$ cat src/rtl/multicycle_ctrl_fsm_if.sv
// Control bus between the multi-cycle sequencer (master) and the shared datapath (slave).
interface multicycle_ctrl_fsm_if #(
    parameter int unsigned CNT_W = 16
);
    // Datapath status into the sequencer
    logic [3:0]       opcode;
    logic             zero_flag;
    logic             mem_ready;

    // Sequencer controls out to the datapath
    logic             pc_write;
    logic [1:0]       pc_src;
    logic             ir_write;
    logic             mem_req;
    logic             mem_we;
    logic             mem_addr_sel;
    logic             reg_write;
    logic             wb_sel;
    logic             alu_src_b;
    logic [3:0]       alu_op;
    logic             halted;
    logic             illegal;
    logic [2:0]       state_out;
    logic [CNT_W-1:0] retired;

    modport master (
        input  opcode, zero_flag, mem_ready,
        output pc_write, pc_src, ir_write, mem_req, mem_we, mem_addr_sel, reg_write, wb_sel,
               alu_src_b, alu_op, halted, illegal, state_out, retired
    );

    modport slave (
        output opcode, zero_flag, mem_ready,
        input  pc_write, pc_src, ir_write, mem_req, mem_we, mem_addr_sel, reg_write, wb_sel,
               alu_src_b, alu_op, halted, illegal, state_out, retired
    );
endinterface

$ cat src/rtl/multicycle_ctrl_fsm.sv
// Multi-cycle control sequencer for the 16-bit RISC core.
// Steps the datapath through FETCH / DECODE / EXEC / MEM / WB and counts retired instructions.
// Optional feature macro ILLEGAL_TRAP_EN: when defined, illegal opcodes enter a sticky TRAP
// state; when undefined they execute as a 3-cycle NOP and illegal is tied 0.
module multicycle_ctrl_fsm #(
    parameter int unsigned CNT_W    = 16,
    parameter logic [3:0]  HALT_OPC = 4'b1111
) (
    input  logic                  clk,
    input  logic                  rst,
    multicycle_ctrl_fsm_if.master bus
);

    typedef enum logic [2:0] {
        StFetch  = 3'd0,
        StDecode = 3'd1,
        StExec   = 3'd2,
        StMem    = 3'd3,
        StWb     = 3'd4,
        StHalt   = 3'd5,
        StTrap   = 3'd6
    } state_e;

    state_e           state_q, state_d;
    logic [CNT_W-1:0] retired_q;
    logic             retire;

    // Opcode classes; opcode is stable from DECODE onward
    logic is_rtype, is_lw, is_sw, is_beq, is_jmp, is_halt, is_legal;

    assign is_rtype = (bus.opcode[3:2] == 2'b00);
    assign is_lw    = (bus.opcode == 4'b0100);
    assign is_sw    = (bus.opcode == 4'b0101);
    assign is_beq   = (bus.opcode == 4'b0110);
    assign is_jmp   = (bus.opcode == 4'b0111);
    assign is_halt  = (bus.opcode == HALT_OPC);
    assign is_legal = is_rtype | is_lw | is_sw | is_beq | is_jmp;

    // An instruction retires on the edge that returns the FSM to FETCH from EXEC/MEM/WB
    assign retire = (state_d == StFetch) &&
                    ((state_q == StExec) || (state_q == StMem) || (state_q == StWb));

    // State register and retired-instruction counter
    always_ff @(posedge clk) begin
        if (rst) begin
            state_q   <= StFetch;
            retired_q <= '0;
        end else begin
            state_q <= state_d;
            if (retire) begin
                retired_q <= retired_q + CNT_W'(1);
            end
        end
    end

    // Next-state decode
    always_comb begin
        state_d = state_q;
        case (state_q)
            StFetch: begin
                if (bus.mem_ready) state_d = StDecode;
            end
            StDecode: begin
                if (is_halt) begin
                    state_d = StHalt;
`ifdef ILLEGAL_TRAP_EN
                end else if (!is_legal) begin
                    state_d = StTrap;
`endif
                end else begin
                    state_d = StExec;
                end
            end
            StExec: begin
                if (is_rtype)           state_d = StWb;
                else if (is_lw || is_sw) state_d = StMem;
                else                    state_d = StFetch;
            end
            StMem: begin
                if (bus.mem_ready) state_d = is_sw ? StFetch : StWb;
            end
            StWb:   state_d = StFetch;
            StHalt: state_d = StHalt;
`ifdef ILLEGAL_TRAP_EN
            StTrap: state_d = StTrap;
`endif
            default: state_d = StFetch;
        endcase
    end

    // Control outputs; only FETCH ir/pc writes and the BEQ pc_write look at live inputs
    always_comb begin
        bus.pc_write     = 1'b0;
        bus.pc_src       = 2'b00;
        bus.ir_write     = 1'b0;
        bus.mem_req      = 1'b0;
        bus.mem_we       = 1'b0;
        bus.mem_addr_sel = 1'b0;
        bus.reg_write    = 1'b0;
        bus.wb_sel       = 1'b0;
        bus.alu_src_b    = 1'b0;
        bus.alu_op       = 4'b0000;
        bus.halted       = 1'b0;
        bus.illegal      = 1'b0;
        // Reset drops everything immediately, including an in-flight mem_req
        if (!rst) begin
            case (state_q)
                StFetch: begin
                    bus.mem_req  = 1'b1;
                    bus.ir_write = bus.mem_ready;
                    bus.pc_write = bus.mem_ready;
                end
                StExec: begin
                    if (is_rtype) begin
                        bus.alu_op = bus.opcode;
                    end else if (is_lw || is_sw) begin
                        bus.alu_src_b = 1'b1;
                    end else if (is_beq) begin
                        bus.alu_op   = 4'b0001;
                        bus.pc_src   = 2'b01;
                        bus.pc_write = bus.zero_flag;
                    end else if (is_jmp) begin
                        bus.pc_src   = 2'b10;
                        bus.pc_write = 1'b1;
                    end
                end
                StMem: begin
                    bus.mem_req      = 1'b1;
                    bus.mem_addr_sel = 1'b1;
                    bus.mem_we       = is_sw;
                end
                StWb: begin
                    bus.reg_write = 1'b1;
                    bus.wb_sel    = is_lw;
                end
                StHalt: begin
                    bus.halted = 1'b1;
                end
`ifdef ILLEGAL_TRAP_EN
                StTrap: begin
                    bus.halted  = 1'b1;
                    bus.illegal = 1'b1;
                end
`endif
                default: ;
            endcase
        end
    end

    assign bus.state_out = state_q;
    assign bus.retired   = retired_q;

endmodule
$ cat src/flat_wrapper.sv
// flat-port wrapper written by rule: the top's interface ports become plain ports
module multicycle_ctrl_fsm_flat 
#(
    parameter int unsigned CNT_W    = 16,
    parameter logic [3:0]  HALT_OPC = 4'b1111
)
  (clk, rst, bus_opcode, bus_zero_flag, bus_mem_ready, bus_pc_write, bus_pc_src, bus_ir_write, bus_mem_req, bus_mem_we, bus_mem_addr_sel, bus_reg_write, bus_wb_sel, bus_alu_src_b, bus_alu_op, bus_halted, bus_illegal, bus_state_out, bus_retired);
  multicycle_ctrl_fsm_if #(.CNT_W(CNT_W)) bus_i ();
  input  logic clk;
  input  logic rst;
  input wire logic [$bits(bus_i.opcode)-1:0] bus_opcode;
  input wire logic [$bits(bus_i.zero_flag)-1:0] bus_zero_flag;
  input wire logic [$bits(bus_i.mem_ready)-1:0] bus_mem_ready;
  output wire logic [$bits(bus_i.pc_write)-1:0] bus_pc_write;
  output wire logic [$bits(bus_i.pc_src)-1:0] bus_pc_src;
  output wire logic [$bits(bus_i.ir_write)-1:0] bus_ir_write;
  output wire logic [$bits(bus_i.mem_req)-1:0] bus_mem_req;
  output wire logic [$bits(bus_i.mem_we)-1:0] bus_mem_we;
  output wire logic [$bits(bus_i.mem_addr_sel)-1:0] bus_mem_addr_sel;
  output wire logic [$bits(bus_i.reg_write)-1:0] bus_reg_write;
  output wire logic [$bits(bus_i.wb_sel)-1:0] bus_wb_sel;
  output wire logic [$bits(bus_i.alu_src_b)-1:0] bus_alu_src_b;
  output wire logic [$bits(bus_i.alu_op)-1:0] bus_alu_op;
  output wire logic [$bits(bus_i.halted)-1:0] bus_halted;
  output wire logic [$bits(bus_i.illegal)-1:0] bus_illegal;
  output wire logic [$bits(bus_i.state_out)-1:0] bus_state_out;
  output wire logic [$bits(bus_i.retired)-1:0] bus_retired;
  assign bus_i.opcode = bus_opcode;
  assign bus_i.zero_flag = bus_zero_flag;
  assign bus_i.mem_ready = bus_mem_ready;
  assign bus_pc_write = bus_i.pc_write;
  assign bus_pc_src = bus_i.pc_src;
  assign bus_ir_write = bus_i.ir_write;
  assign bus_mem_req = bus_i.mem_req;
  assign bus_mem_we = bus_i.mem_we;
  assign bus_mem_addr_sel = bus_i.mem_addr_sel;
  assign bus_reg_write = bus_i.reg_write;
  assign bus_wb_sel = bus_i.wb_sel;
  assign bus_alu_src_b = bus_i.alu_src_b;
  assign bus_alu_op = bus_i.alu_op;
  assign bus_halted = bus_i.halted;
  assign bus_illegal = bus_i.illegal;
  assign bus_state_out = bus_i.state_out;
  assign bus_retired = bus_i.retired;
  multicycle_ctrl_fsm #(.CNT_W(CNT_W), .HALT_OPC(HALT_OPC)) u_core (.clk(clk), .rst(rst), .bus(bus_i));
endmodule
$ cat config.mk
export PLATFORM = asap7
export DESIGN_NAME = multicycle_ctrl_fsm_flat
export DESIGN_NICKNAME = d
export VERILOG_FILES = /design/src/rtl/multicycle_ctrl_fsm_if.sv /design/src/rtl/multicycle_ctrl_fsm.sv /design/src/flat_wrapper.sv
export SDC_FILE = /design/constraint.sdc
export NUM_CORES = 1
export LEC_CHECK = 0
export BUFFER_PORTS_ARGS = -buffer_cell BUFx4_ASAP7_75t_R
export CORE_MARGIN = 1
export CORE_UTILIZATION = 48
export CORNER = WC
export DETAILED_ROUTE_END_ITERATION = 16
export GPL_ROUTABILITY_DRIVEN = 1
export PLACE_DENSITY = 0.87
export SETUP_SLACK_MARGIN = 30.0
export SYNTH_ARGS = -nofsm -noshare
export SYNTH_HDL_FRONTEND = slang
export SYNTH_SLANG_ARGS = --single-unit
$ cat constraint.sdc
# times in ps, capacitances in fF
create_clock -name clk -period 471 [get_ports clk]
set_input_delay 23.55 -clock clk [delete_from_list [all_inputs] [get_ports clk]]
set_output_delay 23.55 -clock clk [all_outputs]
set_load 2 [all_outputs]
* Word-level counts from Yosys, hierarchy flattened *
Cells that the tools add are included.

storage, ports and cells
  input bits = 8
  word-level logic and storage cells = 63
  bits in registers = 19
  output and inout port bits = 35

operators by class
  reductions and logical operators = 8
  $add $sub $neg = 1
  muxes and demuxes = 42
  equal/unequal tests = 10

operators by type and width
  operator                                              number
  2-to-1 mux 1 bit                                      24
  adder 16 x 1 -> 16 bit (second input constant)        1
  equality test 4 x 3 -> 1 bit (second input constant)  4
  2-to-1 mux 4 bit                                      4
  2-to-1 mux 3 bit                                      5
  one-hot mux 3 bit (5 select lines)                    1
  2-to-1 mux 2 bit                                      7
  equality test 3 x 2 -> 1 bit (second input constant)  2
  equality test 3 bit (second input constant)           2
  logical NOT 3 bit                                     2
  equality test 4 bit (second input constant)           1
  equality test 3 x 1 -> 1 bit (second input constant)  1
  logical OR 1 bit                                      3
  logical NOT 2 bit                                     1
  one-hot mux 1 bit (2 select lines)                    1
  OR reduction 2 bit                                    1
  logical AND 1 bit                                     1

* Logic depth before layout (Yosys ltp) *
Gate-level depths: netlist of run 1.

  depth in word-level cells = 7
  depth in mapped cells = 7
  mapped depth without buffers = 5

* Worst setup path before layout of run 1 *
Ideal clock, no wire load.

  path type = register -> register
  from = register u_core.retired_q[1], in the netlist u_core.bus.retired[1]
  to = register u_core.retired_q[12], in the netlist u_core.bus.retired[12]
  library setup time = 7.9 ps
  period minus slack after synthesis = 503.7 ps
  data required time = 463.1 ps
  arrival time = 495.8 ps
  slack = -32.7 ps
  stages on the path, launching flop included = 8
  cell sequence = DFFHQNx1 -> OR4x1 -> OR5x1 -> BUFx6f -> OR4x1 -> OR3x1 -> OA211x2 -> BUFx6f

between the ends
  word-level cells in the longest chain between the ends = 1

RTL lines
  element                 line                       RTL
  start, declared         multicycle_ctrl_fsm.sv:25  logic [CNT_W-1:0] retired_q;
  start signal, assigned  multicycle_ctrl_fsm.sv:51  retired_q <= retired_q + CNT_W'(1);
  adder 16 x 1 -> 16 bit  multicycle_ctrl_fsm.sv:51

Every way passes these cells.
A chain may end at the register's enable or synchronous reset.

* Worst setup path in the final report of run 1 *
  from = register u_core.state_q[1], in the netlist u_core.bus.state_out[1]
  to = register u_core.retired_q[6], in the netlist u_core.bus.retired[6]

between the ends
  word-level cells in the longest chain between the ends = 4
  elaborated cells on any way between the ends = 13

RTL lines
  element                                                                        line                                                  RTL
  start, declared                                                                multicycle_ctrl_fsm.sv:24                             state_e state_q, state_d;
  start signal, assigned                                                         multicycle_ctrl_fsm.sv:46                             state_q <= StFetch;
  start signal, assigned                                                         multicycle_ctrl_fsm.sv:49                             state_q <= state_d;
  equality test 3 bit (tied with other cells)                                    multicycle_ctrl_fsm.sv:59                             case (state_q)
  one-hot mux 3 bit (5 select lines) / logical OR 1 bit (equally long branches)  multicycle_ctrl_fsm.sv:59, multicycle_ctrl_fsm.sv:41
  logical NOT 3 bit / logical OR 1 bit (equally long branches)                   multicycle_ctrl_fsm.sv:40, multicycle_ctrl_fsm.sv:41
  logical AND 1 bit (*)                                                          multicycle_ctrl_fsm.sv:40                             assign retire = (state_d == StFetch) &&

Mark *: on every way between the ends. The rest lies on a longest branch, timed or not.

==> results of run 1 <==
## final timing paths
check	end	slack [ps]	cells past startpoint
worst min-delay path	u_core.bus.state_out[1]$_SDFF_PP0_	9	3
worst max-delay path	u_core.bus.retired[6]$_SDFFE_PP0P_	41	7
worst max register to register	u_core.bus.retired[6]$_SDFFE_PP0P_	41	7
worst min register to register	u_core.bus.retired[6]$_SDFFE_PP0P_	87	1
## worst min-delay path: stages
cell and delay [ps]:
BUFx2 19, BUFx4 46, AOI21x1 18
## repair_timing
item / in CTS / in global routing
endpoints found under the setup margin: 9 / 7
hold buffers: 1 / 0
setup buffers: 5 / 5
endpoints found under the hold margin: 2 / 0
pin swaps: 0 / 3
resized for setup: 2 / 2
## routing by layer
layer | vias up | GRT usage, % | part of all wire, %
M6 | 0 | 0 | 0
M1 | 732 | - | -
M3 | 127 | 15.7 | 46
M5 | 0 | 2.69 | 2.9
M4 | 15 | 4.17 | 15
M7 | - | 0 | 0
M2 | 964 | 16.1 | 36
## placed cells by master, fill, tap and decap left out, types with 3 or more instances in the layout
master and count:
OR5x1 4, OA211x2 3, BUFx2 26, NOR3x1 3, OR3x1 14, AND2x2 11
DFFHQNx1 19, AO21x1 11, OR2x2 4, AO31x2 6, BUFx3 4, OR4x1 6
AOI21x1 3, AND3x1 12, OAI21x1 3, TIELOx1 3, AND3x2 3, BUFx4 39
AND5x1 6, NAND2x1 5, AND4x1 5, INVx1 26, NOR2x1 12
## stage by stage
| stage | TNS (ps) | power, mW | utilization, % | worst slack [ps] |
|---|---|---|---|---|
| floorplan | -31.4 | 0.0516 | - | -23.0 |
| global placement | 0 | 0.0567 | 63.8 | 34.4 |
| detailed placement | 0 | 0.0568 | 63.8 | 27.3 |
| CTS | 0 | 0.0806 | 66.1 | 30.6 |
| global route | 0 | 0.0831 | 67.3 | 29.3 |
| finish | 0 | 0.0808 | 67.3 | 40.6 |
## kinds of logic after synthesis
group	Yosys count	share of synthesized area [%]
compound gates	30	19.9
buf+inv	43	12.3
flops	19	27.3
other cells	1	0.215
simple gates	86	40.3
## state kept, by name, indices dropped and copies added (netlist names)
name / cells
u_core.bus.retired: 16
u_core.bus.state_out: 3
## cell type report
type,count,area share (%)
sequential,19,20.5
inverter,27,4.42
clock buffer,4,1.56
tie,3,0.485
timing repair buffer,67,22.7
tap,46,4.95
multi-input combinational,116,45.4
## power by group through the flow
stage / clock, mW / combinational, mW / sequential, mW
2_1_floorplan: 0 / 0.0113 / 0.0403
3_3_place_gp: 0 / 0.0162 / 0.0405
3_5_place_dp: 0 / 0.0163 / 0.0405
4_1_cts: 0.0244 / 0.0176 / 0.0386
5_1_grt: 0.0258 / 0.0187 / 0.0386
6_report: 0.0242 / 0.0180 / 0.0386
==> impl_metrics.tcl, run 1 <==
set metrics [dict create \
    status "finished clean" \
    drive_gt1_share_pct 42.8 \
    gp_congestion 0.557 \
    slew_headroom_pct 63.2 \
    grt_pass1_vias 1702 \
    port_buffers 39 \
    die_x_um 8.51 \
    period_needed_ps 430 \
    r2r_start "u_core.bus.state_out[1]$_SDFF_PP0_" \
    syn_inst 179 \
    max_freq_ghz 2.32 \
    final.period_utilization_pct 91.4 \
    maxCapViolations 0 \
    path_delay_family "simple AND/OR/NAND/NOR gates" \
    setup_viol 0 \
    clk_latency_ps 70 \
    cp_num_buf_inv 2 \
    avgSynthCellArea_um2 0.114 \
    powerDensity_nw_per_um2 2990 \
    hold_path_class "in2reg" \
    ir_worst_vdd_mv 1.31 \
    ios 43 \
    seq_area_frac_synth_pct 27.3 \
    synth_top_area_share_pct 27.3 \
    design_area_um2 27.1 \
    syn2layout_area_growth_pct 33.2 \
    drc 0 \
    dp_cells 267 \
    multiInputGateArea_um2 12.3 \
    synth_cell_types 26 \
    first_pass_iters 3 \
    wl_m3_um 209 \
    skew_ps 7.43 \
    routed_wl_um 455 \
    hold_start "rst" \
    syn_area_um2 20.3 \
    path_class "reg2reg" \
    cp_max_fo 7 \
    cts.path.max_buffers 2 \
    switching_power_mw 0.0219 \
    slowest_stage "DFFHQNx1" \
    setup.worst_path.start "u_core.bus.state_out[1]$_SDFF_PP0_" \
    fin_cells 282 \
    htree_levels 1 \
    p_sw_share_pct 27.1 \
    comb_power_share_pct 22.3 \
    synthTopCellsByCount "27 x INVx1, 19 x DFFHQNx1, 15 x AND3x1, 15 x OR3x1, 13 x BUFx2" \
    cts_root_buf "BUFx2" \
    wl_m2_um 164 \
    endpoint_kind "register" \
    placed_area_um2 25.7 \
    track_usage_pct 7.91 \
    clkSinkCount 19 \
    yosysMostFrequentCell "INVx1" \
    finalHoldViolations 0 \
    rows 23 \
    grt_pass1_wl_um 729 \
    power_leakage_nw 420 \
    nets 245 \
    slew_viol_final 0 \
    grt_max_degree 15 \
    startpoint_type "register" \
    holdWs_ps 9.46 \
    wl_per_cell_um 1.61 \
    die-height_um 8.51 \
    cts.reportedPaths.clkPinSlew_ps 56 \
    dp_hpwl_um 343 \
    slowest_delay_ps 97 \
    antenna_left 0 \
    required_ps 526 \
    diodes 0 \
    synth_area_leaders "DFFHQNx1 27%, AO31x2 6.9%, AND3x1 6.5%, OR3x1 6.5%, INVx1 5.8%" \
    async_flop_share_pct 0 \
    grt_overflow 0 \
    tritoncts "done" \
    ys.flop_type "DFFHQNx1" \
    yosys.area.top_type "DFFHQNx1" \
    regArea_um2 5.54 \
    vias 1838 \
    p_seq_share_pct 47.7 \
    core_area_um2 40.2 \
    initialDrtViolationCount 8 \
    start_util_pct 50.5 \
    nFillCells 226 \
    yosys_warnings 1 \
    intPower_mw 0.0585 \
    routed_via_density 6.52 \
    dieArea_um2 72.4 \
    cts_buffers 3 \
    wl_m4_um 68 \
    worstMarginPinSlew_ps 118 \
    synth_seq_cells 19 \
    pwr-share-clk_pct 30.0 \
    rsz0062_at_grt "true" \
    cp_cell_sequence "BUFx3 > NOR2x1 > OA211x2 > OR3x2 > BUFx6f > OR3x1 > AOI21x1" \
    cp_data_arrival_time_ps 485 \
]
Note: power is estimated with default switching activity, not from simulation.
==> run 2, diff against run 1 <==
--- a/config.mk
+++ b/config.mk
@@ -5,14 +5,15 @@
 export SDC_FILE = /design/constraint.sdc
 export NUM_CORES = 1
 export LEC_CHECK = 0
+export ABC_AREA = 1
 export BUFFER_PORTS_ARGS = -buffer_cell BUFx4_ASAP7_75t_R
 export CORE_MARGIN = 1
-export CORE_UTILIZATION = 48
+export CORE_UTILIZATION = 49
 export CORNER = WC
 export DETAILED_ROUTE_END_ITERATION = 16
 export GPL_ROUTABILITY_DRIVEN = 1
-export PLACE_DENSITY = 0.87
-export SETUP_SLACK_MARGIN = 30.0
+export PLACE_DENSITY = 0.88
+export SETUP_SLACK_MARGIN = 40.0
 export SYNTH_ARGS = -nofsm -noshare
 export SYNTH_HDL_FRONTEND = slang
 export SYNTH_SLANG_ARGS = --single-unit
==> run 2 against run 1 <==
Effect of this change: area after synthesis rose by 13%; count of clock-buffer cells in the layout unchanged; combinational power increased by 16%; maximum frequency rose by 1.5%; final area increased by 7.0%; clock power hardly changed; sequential power is 1% higher; largest cell class unchanged; sequential share of layout area decreased by 1.3 points; via count is 6.4% lower; global-route usage fell by 1.1 points; worst setup slack improved by 6.4 ps; non-clock buffer count fell by 15.
==> impl_metrics.tcl, run 2 <==
set metrics [dict create \
    largest_reg_flops 16 \
    initialDrtViolationCount 8 \
    tritoncts "done" \
    track_usage_pct 6.82 \
    dp_cells 281 \
    worstMarginPinSlew_ps 119 \
    rows 25 \
    ios 43 \
    final_common_cell "BUFx4" \
    nets 251 \
    diodes 0 \
    fin_cells 292 \
    cts_buffers 3 \
    port_buffers 39 \
    synth_seq_cells 19 \
    yosysMostFrequentCell "INVx1" \
    syn_inst 196 \
    hold_path_class "in2reg" \
    async_flop_share_pct 0 \
    synth_top_area_share_pct 24.0 \
    setup.worst_path.start "u_core.bus.state_out[2]$_SDFF_PP0_" \
    cts.path.max_buffers 2 \
    cp_data_arrival_time_ps 400 \
    max_freq_ghz 2.36 \
    vias 1720 \
    first_pass_iters 2 \
    cts_root_buf "BUFx2" \
    avgSynthCellArea_um2 0.118 \
    r2r_start "u_core.bus.retired[1]$_SDFFE_PP0P_" \
    dp_hpwl_um 336 \
    hold_start "bus_mem_ready" \
    startpoint_type "register" \
    final_cell_mix "39 x BUFx4, 30 x INVx1, 21 x NAND2x1, 21 x OAI21x1, 19 x NOR2x1" \
    power_leakage_nw 437 \
    finalHoldViolations 0 \
    grt_pass1_wl_um 703 \
    endpoint_kind "primary output" \
    skew_ps 7.64 \
    yosys.area.top_type "DFFHQNx1" \
    drive_gt1_share_pct 35.5 \
    routed_wl_um 412 \
    final.period_utilization_pct 90.0 \
    required_ps 447 \
    slew_viol_final 0 \
    holdWs_ps 11.7 \
    synth_cell_types 28 \
    htree_levels 1 \
    ys.flop_type "DFFHQNx1" \
    cts.reportedPaths.clkPinSlew_ps 57 \
    fin_util_pct 63.1 \
    gp_congestion 0.548 \
    seq_area_frac_synth_pct 24.0 \
    rsz0062_at_grt "true" \
    ir_worst_vdd_mv 1.09 \
    syn_area_um2 23.1 \
    fin_tns_setup_ps 0 \
    yosys_warnings 1 \
    dieArea_um2 78.5 \
    slew_headroom_pct 62.9 \
    core_area_um2 45.9 \
    status "finished clean" \
    powerDensity_nw_per_um2 2910 \
    clk_latency_ps 71 \
    grt_max_degree 13 \
    die_x_um 8.86 \
    cp_max_fo 6 \
    routed_via_density 5.89 \
    synthTopCellsByCount "30 x INVx1, 21 x NAND2x1, 21 x OAI21x1, 20 x NOR2x1, 19 x DFFHQNx1" \
    grt_pass1_vias 1674 \
    period_needed_ps 424 \
    setup_viol 0 \
    drc 0 \
    synth_area_leaders "DFFHQNx1 24%, OAI21x1 11%, AOI21x1 9.1%, NAND2x1 8.0%, NOR2x1 7.6%" \
    syn2layout_area_growth_pct 25.6 \
    antenna_left 0 \
    grt_overflow 0 \
    clkSinkCount 19 \
    start_util_pct 50.2 \
    total_power_mw 0.0843 \
    path_class "reg2out" \
    wl_per_cell_um 1.41 \
    die-height_um 8.86 \
    maxCapViolations 0 \
]
run 2: final timing paths:
kind,endpoint,slack [ps],cells past startpoint
setup / recovery,bus_alu_op[0],47,6
hold / removal,u_core.bus.state_out[1]$_SDFF_PP0_,12,3
setup reg to reg,u_core.bus.retired[7]$_SDFFE_PP0P_,61,8
hold reg to reg,u_core.bus.retired[12]$_SDFFE_PP0P_,109,3
run 2: kinds of logic after synthesis:
logic type                Yosys count  synth area share, %
and+or+nand+nor                    73                 33.1
AOI/OAI and AO/OA                  49                 24.1
buffers and inverters              46                 13.0
DFF                                19                 24.0
xor gates and xnor gates            8                 5.63
other                               1                0.190
run 2: critical path: stages, from the launching register on:
cell and delay [ps]:
DFFHQNx1 88, BUFx2 54, NAND3x2 48, NOR2x2 33, AND3x1 32, AO21x1 33, BUFx4 41
run 2: what timing repair did:
item / CTS / global route
gates cloned: 0 / 0
hold buffers: 1 / 0
setup buffers: 4 / 2
setup endpoints to repair: 16 / 18
gates resized for setup: 2 / 2
pin swaps: 1 / 0
endpoints found under the hold margin: 12 / 0
run 2: per-layer routing:
layer / wire [µm] / global-route usage (%)
M2: 151 / 14.1
M3: 207 / 14.5
M4: 42 / 2.27
M5: 11 / 1.88
M6: 0 / 0
M7: 0 / 0
run 2: cell type report:
type	count	area (µm²)
clock buffers	4	0.423
fillers	257	17.0
inverters	34	1.63
multi-input cells	130	14.7
flip-flops and latches	19	5.55
well taps	50	1.46
tie cells	3	0.131
repair buffers	52	5.09
run 2: through the flow:
| stage | cell area, µm² | setup slack, ps |
|---|---|---|
| 2_1_floorplan | 23.2 | 62.6 |
| 3_3_place_gp | 27.7 | 42.4 |
| 3_5_place_dp | 27.7 | 36.3 |
| 4_1_cts | 28.7 | 34.9 |
| 5_1_grt | 29.0 | 33.6 |
| 6_report | 29.0 | 47.1 |
run 2: power by group:
group	leakage (nW)	internal (mW)	total (mW)	switching (mW)
combinational	382	0.00836	0.0208	0.0121
sequential	48.6	0.0382	0.0391	0.000814
clock	7.07	0.0121	0.0244	0.0123
total	437	0.0586	0.0843	0.0252
==> run 3, diff against run 2 <==
--- a/config.mk
+++ b/config.mk
@@ -13,6 +13,7 @@
 export DETAILED_ROUTE_END_ITERATION = 16
 export GPL_ROUTABILITY_DRIVEN = 1
 export PLACE_DENSITY = 0.88
+export REMOVE_ABC_BUFFERS = 1
 export SETUP_SLACK_MARGIN = 40.0
 export SYNTH_ARGS = -nofsm -noshare
 export SYNTH_HDL_FRONTEND = slang
==> run 3 against run 2 <==
Effect of this change: global-route usage fell by 0.23 points; die area did not move; via count fell by 2.7%; wire length fell by 2.7%; critical path depth fell by 1; largest cell class unchanged; first-iteration DRC count fell by 38%; non-clock buffer count rose by 1; final cell count rose by 0.34%; critical path type unchanged; hold slack improved by 5.4 ps.
==> impl_metrics.tcl, run 3 (synthesis results as in run 2) <==
set metrics [dict create \
    reg2reg_depth 9 \
    die-height_um 8.86 \
    cts_buffers 3 \
    gp_congestion 0.517 \
    slew_headroom_pct 65.2 \
    grt_pass1_wl_um 675 \
    multiInputGateArea_um2 14.7 \
    power_leakage_nw 442 \
    wl_m2_um 156 \
    cts.reportedPaths.clkPinSlew_ps 50 \
    drive_gt1_share_pct 35.8 \
    largest_reg_flops 16 \
    port_buffers 39 \
    htree_levels 1 \
    worstMarginPinSlew_ps 111 \
    status "finished clean" \
    skew_ps 5.62 \
    wl_per_cell_um 1.37 \
    holdWs_ps 17.1 \
    routed_wl_um 401 \
    dp_hpwl_um 325 \
    hold_depth 3 \
    ios 43 \
    regArea_um2 5.55 \
    routed_via_density 5.71 \
    core_area_um2 45.9 \
    fin_tns_setup_ps 0 \
    cp_data_arrival_time_ps 393 \
    wl_m3_um 196 \
    rsz0062_at_grt "true" \
    endpoint_kind "primary output" \
    slew_viol_final 0 \
    finalHoldViolations 0 \
    worst_r2r_endpoint "u_core.bus.retired[5]$_SDFFE_PP0P_" \
    powerDensity_nw_per_um2 2690 \
    r2r_start "u_core.bus.state_out[1]$_SDFF_PP0_" \
    clk_latency_ps 67 \
    maxCapViolations 0 \
    hold_path_class "in2reg" \
    syn2layout_area_growth_pct 25.9 \
    vias 1673 \
    nets 252 \
    max_freq_ghz 2.40 \
    initialDrtViolationCount 5 \
    ff2ff_setup_slack_ps 58 \
    fin_cells 293 \
    drc 0 \
    period_needed_ps 416 \
    hold_start "bus_mem_ready" \
    track_usage_pct 6.58 \
    start_util_pct 50.2 \
    dieArea_um2 78.5 \
    cts_root_buf "BUFx2" \
    rows 25 \
    final_common_cell "BUFx4" \
    cts.path.max_buffers 2 \
    antenna_left 0 \
    dp_cells 279 \
    nFillCells 243 \
    diodes 0 \
    final_cell_mix "39 x BUFx4, 30 x INVx1, 21 x NAND2x1, 21 x OAI21x1, 19 x NOR2x1" \
    setup_viol 0 \
    final.period_utilization_pct 88.3 \
    required_ps 447 \
    wl_m4_um 38 \
    min_to "u_core.bus.state_out[1]$_SDFF_PP0_" \
    tritoncts "done" \
    startpoint_type "register" \
    clkSinkCount 19 \
    die_x_um 8.86 \
    cp_max_fo 6 \
    first_pass_iters 2 \
    ir_worst_vdd_mv 0.801 \
    path_class "reg2out" \
    grt_overflow 0 \
    grt_pass1_vias 1602 \
    grt_max_degree 16 \
]
-- run 3: cell types whose count changed in the layout (fill, tap and decap cells not counted), sizes merged --
| cell | change |
|---|---|
| BUF | +1 |
-- run 3: how the worst max path moves through the flow --
stage / startpoint / to / slack (ps)
2_1_floorplan: u_core.bus.state_out[2]$_SDFF_PP0_ / u_core.bus.retired[7]$_SDFFE_PP0P_ / 4
3_3_place_gp: u_core.bus.state_out[2]$_SDFF_PP0_ / u_core.bus.retired[11]$_SDFFE_PP0P_ / 24
3_5_place_dp: u_core.bus.state_out[2]$_SDFF_PP0_ / u_core.bus.retired[11]$_SDFFE_PP0P_ / 21
4_1_cts: u_core.bus.state_out[0]$_SDFF_PP0_ / bus_alu_op[0] / 44
5_1_grt: u_core.bus.state_out[0]$_SDFF_PP0_ / bus_alu_op[0] / 38
6_report: u_core.bus.state_out[0]$_SDFF_PP0_ / bus_alu_op[0] / 55
-- run 3: layout make-up --
cell class | instances | area share (%)
Timing Repair Buffer | 53 | 18.2
Tap cell | 50 | 5.02
Tie cell | 3 | 0.452
Sequential cell | 19 | 19.1
Clock buffer | 4 | 1.00
Inverter | 34 | 5.63
Multi-Input combinational cell | 130 | 50.6
-- run 3: critical path: stages, from the launching register on --
cell	delay [ps]
DFFHQNx2	130
NAND3x2	52
NOR2x2	33
AND3x1	34
AO21x1	33
BUFx4	41
-- run 3: metal layers --
metal / vias to the layer above / GRT usage (%) / share of wire (%)
M1: 698 / - / -
M2: 876 / 14.5 / 39
M3: 82 / 13.5 / 49
M4: 17 / 1.90 / 9.5
M5: 0 / 1.77 / 2.5
M6: 0 / 0 / 0
M7: - / 0 / 0
-- run 3: metrics by stage --
| step | instance area [µm²] | util, % | worst slack, ps | power (mW) |
|---|---|---|---|---|
| floorplan | 21.8 | - | 4.15 | 0.0534 |
| global placement | 27.5 | 59.9 | 24.3 | 0.0595 |
| detailed placement | 27.5 | 59.9 | 21.3 | 0.0596 |
| CTS | 28.8 | 62.7 | 44.1 | 0.0784 |
| global route | 29.0 | 63.2 | 37.8 | 0.0811 |
| finish | 29.0 | 63.2 | 54.9 | 0.0782 |
-- run 3: timing repair --
item | in CTS | in global routing
gates resized for setup | 2 | 3
setup endpoints to repair | 18 | 8
hold endpoints to repair | 12 | 0
setup buffers | 7 | 2
pin swaps | 0 | 0
hold buffers | 1 | 0
-- run 3: power by group --
group / internal, mW / total [mW] / switching (mW)
logic: 0.00881 / 0.0213 / 0.0121
clock network: 0.00674 / 0.0178 / 0.0111
registers: 0.0382 / 0.0391 / 0.000856
total: 0.0537 / 0.0782 / 0.0240
